<file path="src/rtl/note_scheduler_pkg.sv">
// Shared definitions for the note scheduler: FSM encoding, LFSR geometry and lane width.
package note_scheduler_pkg;

  typedef enum logic [1:0] {
    StIdle,
    StRun,
    StDraw,
    StPush
  } state_e;

  localparam int unsigned LfsrWidth  = 13;
  localparam logic [LfsrWidth-1:0] LfsrSeed = 13'h1557;

  // Feedback taps of the left-shifting LFSR
  localparam int unsigned TapA = 12;
  localparam int unsigned TapB = 3;
  localparam int unsigned TapC = 2;
  localparam int unsigned TapD = 0;

  localparam int unsigned LaneWidth  = 4;
  localparam int unsigned DrawCycles = 13;

  // One LFSR step: shift left, feedback into bit 0
  function automatic logic [LfsrWidth-1:0] lfsr_next(logic [LfsrWidth-1:0] v);
    return {v[LfsrWidth-2:0], v[TapA] ^ v[TapB] ^ v[TapC] ^ v[TapD]};
  endfunction

endpackage

</file>
<file path="src/rtl/note_scheduler_lfsr13_step.sv">
// 13-bit note LFSR; advances one step per cycle while step is high.
module lfsr13_step
  import note_scheduler_pkg::*;
(
  input  logic                 clk,
  input  logic                 rst,
  input  logic                 step,
  output logic [LfsrWidth-1:0] value
);

  // Seeded on reset, otherwise steps on request; never reaches all-zero from the seed
  always_ff @(posedge clk or posedge rst) begin
    if (rst) begin
      value <= LfsrSeed;
    end else if (step) begin
      value <= lfsr_next(value);
    end
  end

endmodule

</file>
<file path="src/rtl/note_scheduler.sv">
// Beat-driven note scheduler: draws a random lane mask each beat and queues it for a consumer.
module note_scheduler
  import note_scheduler_pkg::*;
#(
  parameter int unsigned BEAT_TICKS = 50,
  parameter int unsigned DEPTH      = 4
) (
  input  logic                 clk,
  input  logic                 rst,
  input  logic                 start,
  input  logic                 pause,
  input  logic                 stop,
  input  logic                 note_ready,
  output logic [LaneWidth-1:0] note_data,
  output logic                 note_valid,
  output logic                 busy,
  output logic                 overflow,
  output logic                 beat_miss
);

  localparam int unsigned CntW = $clog2(BEAT_TICKS);
  localparam int unsigned PtrW = $clog2(DEPTH);
  localparam logic [CntW-1:0] CntMax    = CntW'(BEAT_TICKS - 1);
  localparam logic [PtrW:0]   CountFull = (PtrW + 1)'(DEPTH);
  localparam logic [3:0]      DrawLast  = 4'(DrawCycles - 1);

  state_e              state_q;
  logic [CntW-1:0]     beat_cnt_q;
  logic [3:0]          draw_cnt_q;
  logic                pending_q;
  logic                beat_miss_q;

  logic [LaneWidth-1:0] mem_q [DEPTH];
  logic [PtrW-1:0]      wr_ptr_q, rd_ptr_q;
  logic [PtrW:0]        count_q;
  logic                 overflow_q;

  logic                 tick, push, push_ok, pop, full, lfsr_step;
  logic [LfsrWidth-1:0] lfsr_value;
  // Only the top lane bits form a note; the rest just feed the shift chain
  logic [LfsrWidth-LaneWidth-1:0] lfsr_unused;

  assign lfsr_unused = lfsr_value[LfsrWidth-LaneWidth-1:0];

  assign tick      = (state_q != StIdle) && !pause && (beat_cnt_q == CntMax);
  assign lfsr_step = (state_q == StDraw) && !pause && !stop;
  assign push      = (state_q == StPush) && !pause && !stop;
  assign pop       = note_valid && note_ready && !stop;
  assign full      = (count_q == CountFull);
  // A full queue still accepts the push when the head leaves in the same cycle
  assign push_ok   = push && (!full || pop);

  lfsr13_step u_lfsr (
    .clk   (clk),
    .rst   (rst),
    .step  (lfsr_step),
    .value (lfsr_value)
  );

  // Scheduler FSM with beat counter, single-entry pending beat and sticky miss flag
  always_ff @(posedge clk or posedge rst) begin
    if (rst) begin
      state_q     <= StIdle;
      beat_cnt_q  <= '0;
      draw_cnt_q  <= '0;
      pending_q   <= 1'b0;
      beat_miss_q <= 1'b0;
    end else if (stop) begin
      state_q    <= StIdle;
      beat_cnt_q <= '0;
      draw_cnt_q <= '0;
      pending_q  <= 1'b0;
    end else if (!pause) begin
      if (state_q != StIdle) begin
        beat_cnt_q <= tick ? '0 : beat_cnt_q + 1'b1;
      end
      unique case (state_q)
        StIdle: begin
          if (start) begin
            state_q    <= StRun;
            beat_cnt_q <= '0;
          end
        end
        StRun: begin
          if (tick || pending_q) begin
            state_q    <= StDraw;
            draw_cnt_q <= '0;
            // A pending beat is consumed now; a coinciding tick becomes the new pending one
            pending_q  <= tick && pending_q;
          end
        end
        StDraw: begin
          draw_cnt_q <= draw_cnt_q + 1'b1;
          if (draw_cnt_q == DrawLast) begin
            state_q <= StPush;
          end
        end
        StPush: begin
          state_q <= StRun;
        end
        default: state_q <= StIdle;
      endcase
      // Beats landing mid-draw are deferred; only one can wait
      if (tick && (state_q != StRun)) begin
        if (pending_q) begin
          beat_miss_q <= 1'b1;
        end else begin
          pending_q <= 1'b1;
        end
      end
    end
  end

  // Queue pointers, occupancy and sticky overflow
  always_ff @(posedge clk or posedge rst) begin
    if (rst) begin
      wr_ptr_q   <= '0;
      rd_ptr_q   <= '0;
      count_q    <= '0;
      overflow_q <= 1'b0;
    end else if (stop) begin
      wr_ptr_q <= '0;
      rd_ptr_q <= '0;
      count_q  <= '0;
    end else begin
      if (push && !push_ok) begin
        overflow_q <= 1'b1;
      end
      if (push_ok) begin
        wr_ptr_q <= wr_ptr_q + 1'b1;
      end
      if (pop) begin
        rd_ptr_q <= rd_ptr_q + 1'b1;
      end
      if (push_ok && !pop) begin
        count_q <= count_q + 1'b1;
      end else if (!push_ok && pop) begin
        count_q <= count_q - 1'b1;
      end
    end
  end

  // Queue storage; contents are don't-care while unoccupied
  always_ff @(posedge clk) begin
    if (push_ok) begin
      mem_q[wr_ptr_q] <= lfsr_value[LfsrWidth-1 -: LaneWidth];
    end
  end

  assign note_valid = (count_q != '0);
  assign note_data  = note_valid ? mem_q[rd_ptr_q] : '0;
  assign busy       = (state_q != StIdle);
  assign overflow   = overflow_q;
  assign beat_miss  = beat_miss_q;

endmodule

</file>
<file path="config.mk">
export PLATFORM = asap7
export DESIGN_NAME = note_scheduler
export DESIGN_NICKNAME = d
export VERILOG_FILES = /design/src/rtl/note_scheduler_pkg.sv /design/src/rtl/note_scheduler_lfsr13_step.sv /design/src/rtl/note_scheduler.sv
export SDC_FILE = /design/constraint.sdc
export NUM_CORES = 1
export LEC_CHECK = 0
export ABC_AREA = 1
export BUFFER_PORTS_ARGS = -buffer_cell BUFx2_ASAP7_75t_R
export CAP_MARGIN = 20
export CORE_MARGIN = 1
export CORE_UTILIZATION = 48
export CORNER = BC
export CTS_CLUSTER_SIZE = 20
export DETAILED_ROUTE_END_ITERATION = 10
export HOLD_SLACK_MARGIN = 5.0
export PLACE_DENSITY = 0.72
export SLEW_MARGIN = 10
export SYNTH_ARGS = -nofsm -noshare
export SYNTH_HDL_FRONTEND = slang
export SYNTH_SLANG_ARGS = --single-unit
</file>
<file path="constraint.sdc">
# times in ps, capacitances in fF
create_clock -name clk -period 290 [get_ports clk]
set_input_delay 43.5 -clock clk [delete_from_list [all_inputs] [get_ports clk]]
set_output_delay 43.5 -clock clk [all_outputs]
set_load 2 [all_outputs]
</file>
==> reports/qor.yml, run 1 <==
multiInputGateArea_um2: 21.52
clock_tree.buffer_depth: 2
num_rows: 34
fmax_mhz: 3812
power.density_nw_per_um2: 21100
insertion_delay_ps: 43
pwr-share-comb: 0.416
grt_max_degree: 27
worstPathMaxFanout: 11
leakage_nw: 23.97
rsz0062_at_grt: "no"
htree_levels: 2
layout-drive-gt1-share: 0.1599
track_usage: 0.05959
startpoint_type: "register"
synth_warnings: 1
drv_slew: 0
wl_m2_um: 258
cts.sinks: 51
dp_hpwl_um: 475.4
num_vias: 2549
syn_area_um2: 43.24
antenna_left: 0
power_switching_mw: 0.4048
min_period_over_period: 0.9046
hold_path.class: "in2reg"
postSynthAreaPerCell_um2: 0.1327
grt_overflow: 0
outcome: "complete, no violations"
wl_m3_um: 304
worstHoldPathCells: 3
p_sw_frac: 0.4030
ioPinCount: 14
finalSetupTns_ps: 0
intPower_mw: 0.5998
skew_ps: 4.601
hold_violations: 0
cts-buffers-inserted: 5
crit_type: "reg2out"
layout.area.seq_um2: 17.93
nNetsFinal: 375
cts_hold_buffers: 0
drc_errors: 0
synthDistinctLibCells: 33
worst_ep_arrival_time_ps: 219
cts_root_buf: "BUFx2"
setup_viol: 0
clock_power_share: 0.162
wl_m4_um: 30
maxCapViolations: 0
die_y_um: 11.49
cp-end-kind: "output port"
tightest_slew_ps: 148.5
reg2reg_depth: 7
synth_seq_cells: 51
relSlewSlack: 0.5358
grt_pass1_vias: 2436
finalWirelength_um: 604
wl_per_cell_um: 1.382
cts.reportedPaths.clkPinSlew_ps: 34
dr.pass1.iters: 3
cts.repair.resized: 0
seqPwrFrac: 0.422
crit_required_ps: 247
dr.first_iter.drc_count: 52
die_x_um: 11.49
nFillCells: 491
cts_setup_buffers: 0
routed_via_density: 5.833
initial_core_util: 0.4985
vdd_drop_max_v: 0.005906
cts_tree: "done"
layout_min_cycle_time_ps: 262.3
core_area_um2: 86.75
syn_inst: 326
area_growth_syn_to_layout_pct: 10.08
ys_seq_area_frac: 0.4147
grt_pass1_wl_mm: 1.064
die_area_um2: 132.0
antennaDiodeCount: 0
globalplace.congestion: 0.5110
whs_ps: 22.50
io_buffers: 13
==> synthesized netlist by cell type (all sizes together) <==
cell type	count	area, µm²
OA22	1	0.1458
AO21	30	2.624
NAND2	59	5.628
AO32	1	0.1166
AND3	6	0.6415
XNOR2	1	0.1604
OA21	9	0.9185
AND2	6	0.5832
AND4	1	0.1021
NOR2	23	2.187
OR2	1	0.1166
BUF	13	1.094
OAI21	32	3.732
DFFHQN	16	4.666
TIEHI	1	0.04374
NOR3	2	0.3208
AOI21	15	1.750
FA	1	0.2041
DFFASRHQN	35	13.27
INV	58	2.654
XOR2	5	0.8019
OAI22	4	0.5832
OR4	1	0.1021
NAND3	5	0.8019
==> area by class of cell <==
class	instances	area share
Multi-Input combinational cell	203	0.4521
Tap cell	68	0.04165
Timing Repair Buffer	14	0.02175
Sequential cell	51	0.3767
Clock inverter	2	0.003063
Clock buffer	6	0.01685
Tie cell	35	0.03216
Inverter	58	0.05574
==> registers in the layout, indices dropped and copies added (netlist names) <==
name	flops
rd_ptr_q	2
u_lfsr.value	13
pending_q	1
draw_cnt_q	4
overflow	1
beat_cnt_q	6
mem_q	16
count_q	3
wr_ptr_q	2
beat_miss	1
state_q	2
==> worst max-delay path, stage by stage, from the launching register on <==
cell and delay, ps:
DFFASRHQNx1 67, INVx1 39, AO21x1 26, AO21x1 17, AOI21x1 9, BUFx2 17
==> layout by cell type, fill, tap and decap left out, types with 2 or more instances in the layout <==
cell type and count:
NOR2x2 3, AO21x1 30, NAND2x1 51, AND2x2 5, AND3x1 5, OA21x2 9, NOR2x1 20, OAI22x1 4
DFFASRHQNx1 35, NOR3x1 2, INVx3 2, INVx1 56, XOR2x2 5, NAND3x1 5, OAI21x1 32, NAND2x2 8
BUFx2 18, DFFHQNx1 16, TIEHIx1 35, AOI21x1 15
==> power by group through the flow <==
stage	Sequential (mW)	Combinational, mW	Clock (mW)
CTS	0.425	0.421	0.166
global placement	0.433	0.417	0
global route	0.431	0.441	0.173
finish	0.424	0.418	0.163
detailed placement	0.434	0.420	0
floorplan	0.385	0.436	0
==> per-stage QoR <==
step / cells / total power, mW / utilization / area, µm² / setup slack [ps]
final: 437 / 1.005 / 0.5487 / 47.60 / 27.67
after global routing: 437 / 1.045 / 0.5487 / 47.60 / 16.53
after CTS: 437 / 1.012 / 0.5487 / 47.60 / 24.07
after detailed placement: 429 / 0.8537 / 0.5378 / 46.66 / 61.80
after global placement: 429 / 0.8493 / 0.5378 / 46.66 / 66.01
after floorplan: 360 / 0.8210 / - / 44.73 / 88.25
==> layer usage <==
layer,global-route usage,vias up,part of all wire
M1,-,1068,-
M2,0.1415,1399,0.43
M3,0.1182,69,0.50
M4,0.01743,13,0.050
M5,0.01430,0,0.018
M6,0,0,0
M7,0,-,0
==> cells by family after synthesis <==
| group | after synthesis | share of synthesized area |
|---|---|---|
| buffers and inverters | 71 | 0.08665 |
| adders and majority gates | 1 | 0.004720 |
| xor gates and xnor gates | 6 | 0.02225 |
| DFF | 51 | 0.4147 |
| other | 1 | 0.001011 |
| and+or+nand+nor | 104 | 0.2424 |
| AOI/OAI and AO/OA | 92 | 0.2283 |
==> path summary, 6_finish.rpt <==
| kind | from | to | slack (ps) |
|---|---|---|---|
| setup / recovery | rd_ptr_q[0]$_DFFE_PP0P_ | note_data[0] | 28 |
| hold / removal | start | beat_cnt_q[3]$_DFFE_PP0P_ | 22 |
| setup reg to reg | state_q[1]$_DFFE_PP0P_ | count_q[1]$_DFFE_PP0P_ | 60 |
| hold reg to reg | beat_miss$_DFFE_PP0P_ | beat_miss$_DFFE_PP0P_ | 37 |
| max in group asynchronous | rst | count_q[2]$_DFFE_PP0P_ | 185 |
| min in group asynchronous | rst | draw_cnt_q[3]$_DFFE_PP0P_ | 30 |
Note: power is estimated with default switching activity, not from simulation.
==> run 2, diff against run 1 <==
--- a/config.mk
+++ b/config.mk
@@ -5,7 +5,6 @@
 export SDC_FILE = /design/constraint.sdc
 export NUM_CORES = 1
 export LEC_CHECK = 0
-export ABC_AREA = 1
 export BUFFER_PORTS_ARGS = -buffer_cell BUFx2_ASAP7_75t_R
 export CAP_MARGIN = 20
 export CORE_MARGIN = 1
==> reports/qor.yml, run 2 <==
outcome: "complete, no violations"
worstPathMaxFanout: 19
skew_ps: 4.141
synthTopCellsByArea: "DFFASRHQNx1 (33%), DFFHQNx1 (11%), OA21x2 (7.3%)"
io_buffers: 13
worst_ep_arrival_time_ps: 216
synth_seq_cells: 51
synthFlopType: "DFFASRHQNx1"
synth_commonest_cells: "INVx1 (43), DFFASRHQNx1 (35), NAND2x1 (31)"
crit_type: "reg2out"
cts_tree: "done"
ys_seq_area_frac: 0.4404
relSlewSlack: 0.4926
setup_ws_ps: 30.76
netlist.area_leader.share: 0.3258
r2r_slack_ps: 35
dp_slack_ps: 31.66
layout_min_cycle_time_ps: 259.2
globalplace.congestion: 0.5176
drv_slew: 0
syn_inst: 298
setup_viol: 0
rsz0062_at_grt: "no"
area_growth_syn_to_layout_pct: 9.810
clock_tree.buffer_depth: 2
initial_core_util: 0.4979
cts.repair.resized: 0
place_inst: 398
total_power_mw: 0.9555
whs_ps: 13.89
htree_levels: 2
core_area_um2: 81.79
synth_most_common_cell: "INVx1"
mostFrequentLayoutCells: "INVx1 (43), DFFASRHQNx1 (35), TIEHIx1 (35), NAND2x1 (31), OA21x2 (29)"
reg_top3: "mem_q (16), u_lfsr.value (13), beat_cnt_q (6)"
cts_root_buf: "BUFx2"
worstHoldPathCells: 2
layout_commonest_cell: "INVx1"
crit_required_ps: 247
async_reset_ff_frac: 0.6863
syn_area_um2: 40.72
worstReg2RegStart: "count_q[0]$_DFFE_PP0P_"
dp_hpwl_um: 448
hold_path.class: "in2reg"
reg2reg_depth: 9
cp-end-kind: "output port"
final_cells: 406
hold_violations: 0
cts-buffers-inserted: 5
synthDistinctLibCells: 32
timing.rr.end: "count_q[2]$_DFFE_PP0P_"
wl_per_cell_um: 1.502
power.density_nw_per_um2: 21370
startpoint_type: "register"
min_period_over_period: 0.8939
insertion_delay_ps: 43
num_rows: 33
finalWirelength_um: 610
cts_setup_buffers: 0
dr.first_iter.drc_count: 63
synth_warnings: 1
maxCapViolations: 0
leakage_nw: 23.81
die_x_um: 11.21
tightest_slew_ps: 162.4
track_usage: 0.06435
largest_reg_flops: 16
min_to: "wr_ptr_q[1]$_DFFE_PP0P_"
antennaDiodeCount: 0
finalSetupTns_ps: 0
yosysTopAreaCell: "DFFASRHQNx1"
finalInstanceArea_um2: 44.72
nNetsFinal: 346
final_core_util: 0.5467
grt_max_degree: 24
grt_pass1_wl_mm: 1.076
fmax_mhz: 3857
num_vias: 2629
drc_errors: 0
die_y_um: 11.21
top_register: "mem_q"
cts_hold_buffers: 0
postSynthAreaPerCell_um2: 0.1367
place_area_um2: 43.71
dr.pass1.iters: 3
layout-drive-gt1-share: 0.2912
antenna_left: 0
die_area_um2: 125.7
worstHoldStart: "stop"
grt_overflow: 0
vdd_drop_max_v: 0.005362
grt_pass1_vias: 2395
cts.sinks: 51
ioPinCount: 14
routed_via_density: 6.475
cts.reportedPaths.clkPinSlew_ps: 36
[run 2: final cells by class]
cell class | instances | area [µm²]
Multi-Input combinational cell | 186 | 19.14
Clock inverter | 2 | 0.2041
Clock buffer | 6 | 0.8019
Fill cell | 444 | 37.08
Sequential cell | 51 | 17.93
Inverter | 43 | 1.881
Timing Repair Buffer | 17 | 1.298
Tie cell | 35 | 1.531
Tap cell | 66 | 1.925
[run 2: power by group]
| group | leakage [nW] | switching (mW) | internal (mW) |
|---|---|---|---|
| Clock | 0.837 | 0.0934 | 0.0765 |
| Combinational | 16.8 | 0.196 | 0.210 |
| Sequential | 6.17 | 0.0711 | 0.308 |
[run 2: worst max path at each step]
stage | to | from | slack (ps) | cells past startpoint
2_1_floorplan | count_q[2]$_DFFE_PP0P_ | pause | 32 | 11
3_3_place_gp | count_q[2]$_DFFE_PP0P_ | stop | 36 | 9
3_5_place_dp | count_q[2]$_DFFE_PP0P_ | stop | 32 | 9
4_1_cts | note_data[3] | rd_ptr_q[0]$_DFFE_PP0P_ | 30 | 4
5_1_grt | note_data[3] | rd_ptr_q[0]$_DFFE_PP0P_ | 21 | 4
6_report | note_data[3] | rd_ptr_q[0]$_DFFE_PP0P_ | 31 | 4
[run 2: per-layer routing]
| metal | vias up | GRT usage | routed length (µm) |
|---|---|---|---|
| M7 | - | 0 | 0 |
| M3 | 98 | 0.1272 | 309 |
| M4 | 12 | 0.01711 | 38 |
| M6 | 0 | 0 | 0 |
| M2 | 1478 | 0.1565 | 253 |
| M1 | 1041 | - | - |
| M5 | 0 | 0.01340 | 8 |
[run 2: cell families (layout without fill, tap and decap cells)]
logic type / Yosys count / in the layout / share of synthesized area
fa+ha+maj: 1 / 1 / 0.005013
flops: 51 / 51 / 0.4404
other cells: 1 / 35 / 0.001074
xor+xnor: 7 / 7 / 0.02757
buf+inv: 60 / 68 / 0.08844
compound gates: 88 / 88 / 0.2338
simple gates: 90 / 90 / 0.2037
[run 2: worst max-delay path: stages (launching register included)]
cell         delay [ps]
DFFASRHQNx1          91
NAND2x1              25
OA211x2              22
OA21x2               15
BUFx2                14
==> run 3, diff against run 2 <==
--- a/config.mk
+++ b/config.mk
@@ -10,6 +10,7 @@
 export CORE_MARGIN = 1
 export CORE_UTILIZATION = 48
 export CORNER = BC
+export CTS_BUF_LIST = BUFx4_ASAP7_75t_R BUFx8_ASAP7_75t_R
 export CTS_CLUSTER_SIZE = 20
 export DETAILED_ROUTE_END_ITERATION = 10
 export HOLD_SLACK_MARGIN = 5.0
==> reports/qor.yml, run 3 (synthesized netlist as in run 2, its figures left out) <==
leakage_nw: 23.58
globalplace.congestion: 0.5176
core_area_um2: 81.79
drc_errors: 0
antennaDiodeCount: 0
setup_viol: 0
io_buffers: 13
cp_slowest_cell: "DFFASRHQNx1"
tightest_slew_ps: 163.2
worstHoldPathCells: 2
layout.area.seq_um2: 17.93
relSlewSlack: 0.4899
grt_pass1_vias: 2402
crit_type: "reg2out"
min_period_over_period: 0.8854
fmax_mhz: 3895
hold_path.class: "in2reg"
power.density_nw_per_um2: 20860
top_register: "mem_q"
outcome: "complete, no violations"
grt_overflow: 0
slowest_delay_ps: 88
num_rows: 33
nNetsFinal: 346
skew_ps: 2.631
worst_ep_arrival_time_ps: 213
rsz0062_at_grt: "no"
cts-buffers-inserted: 5
layout_min_cycle_time_ps: 256.8
hold_violations: 0
place_area_um2: 43.71
layout-drive-gt1-share: 0.2912
num_vias: 2644
cts_hold_buffers: 0
startpoint_type: "register"
cts.sinks: 51
insertion_delay_ps: 44
largest_reg_flops: 16
grt_pass1_wl_mm: 1.067
cp-end-kind: "output port"
ioPinCount: 14
total_power_mw: 0.9283
nFillCells: 447
layout_commonest_cell: "INVx1"
die_y_um: 11.21
cp_cell_sequence: "NAND2x1 -> OA211x2 -> OA21x2 -> BUFx2"
htree_levels: 2
cts.repair.resized: 0
crit_required_ps: 247
finalInstanceArea_um2: 44.51
clock_tree.buffer_depth: 2
cts_tree: "done"
multiInputGateArea_um2: 19.14
maxCapViolations: 0
worstPathMaxFanout: 19
cts.reportedPaths.clkPinSlew_ps: 22
area_growth_syn_to_layout_pct: 9.309
cts_setup_buffers: 0
dr.pass1.iters: 3
finalWirelength_um: 602
setup_ws_ps: 33.24
dp_hpwl_um: 448
cts_root_buf: "BUFx4"
finalSetupTns_ps: 0
mostFrequentLayoutCells: "INVx1 (43), DFFASRHQNx1 (35), TIEHIx1 (35), NAND2x1 (31), OA21x2 (29)"
dr.first_iter.drc_count: 62
routed_via_density: 6.512
grt_max_degree: 24
antenna_left: 0
drv_slew: 0
vdd_drop_max_v: 0.004681
die_area_um2: 125.7
die_x_um: 11.21
reg2reg_depth: 9
initial_core_util: 0.4979
wl_per_cell_um: 1.483
reg_top3: "mem_q (16), u_lfsr.value (13), beat_cnt_q (6)"
dp_slack_ps: 31.66
track_usage: 0.06343
[run 3: cell count changes in the layout (fill, tap and decap cells not counted)]
cell,before,now
BUFx2,18,13
BUFx24,1,0
BUFx4,0,5
INVx4,0,1
[run 3: stage by stage]
stage	hold WS, ps	utilization	instances
finish	15.22	0.5442	406
global route	15.39	0.5442	406
CTS	14.54	0.5442	406
detailed placement	37.27	0.5344	398
global placement	37.43	0.5344	398
floorplan	35.90	-	332
[run 3: final timing paths]
| check | startpoint | to | slack, ps |
|---|---|---|---|
| min in group asynchronous | rst | draw_cnt_q[2]$_DFFE_PP0P_ | 35 |
| setup / recovery | rd_ptr_q[0]$_DFFE_PP0P_ | note_data[3] | 33 |
| max in group asynchronous | rst | overflow$_DFFE_PP0P_ | 179 |
| setup reg to reg | count_q[0]$_DFFE_PP0P_ | count_q[2]$_DFFE_PP0P_ | 34 |
| hold reg to reg | beat_miss$_DFFE_PP0P_ | beat_miss$_DFFE_PP0P_ | 37 |
| hold / removal | stop | wr_ptr_q[1]$_DFFE_PP0P_ | 15 |
[run 3: cell type report]
type / count / area share
flip-flops and latches: 51 / 0.4029
well taps: 66 / 0.04324
multi-input cells: 186 / 0.4301
inverters: 43 / 0.04225
repair buffers: 17 / 0.02915
clock inverters: 3 / 0.006551
tie cells: 35 / 0.03439
clock buffers: 5 / 0.01146
[run 3: where the power goes]
part | internal (mW) | switching (mW) | total (mW) | leakage (nW)
Sequential | 0.308 | 0.0711 | 0.379 | 6.17
Clock | 0.0499 | 0.0934 | 0.143 | 0.609
Combinational | 0.210 | 0.196 | 0.406 | 16.8
Total | 0.568 | 0.360 | 0.928 | 23.6
[run 3: layer usage]
layer	wire (µm)	GRT usage	up-vias
M5	8	0.01340	0
M6	0	0	0
M4	35	0.01614	12
M3	304	0.1244	98
M7	0	0	-
M2	253	0.1559	1493
M1	-	-	1041
[run 3: critical path, delay by kind of cell, from the launching register on]
kind	cells	cell delay, ps
DFF	1	88
and+or+nand+nor	1	25
AOI/OAI and AO/OA	2	38
buffers and inverters	1	14
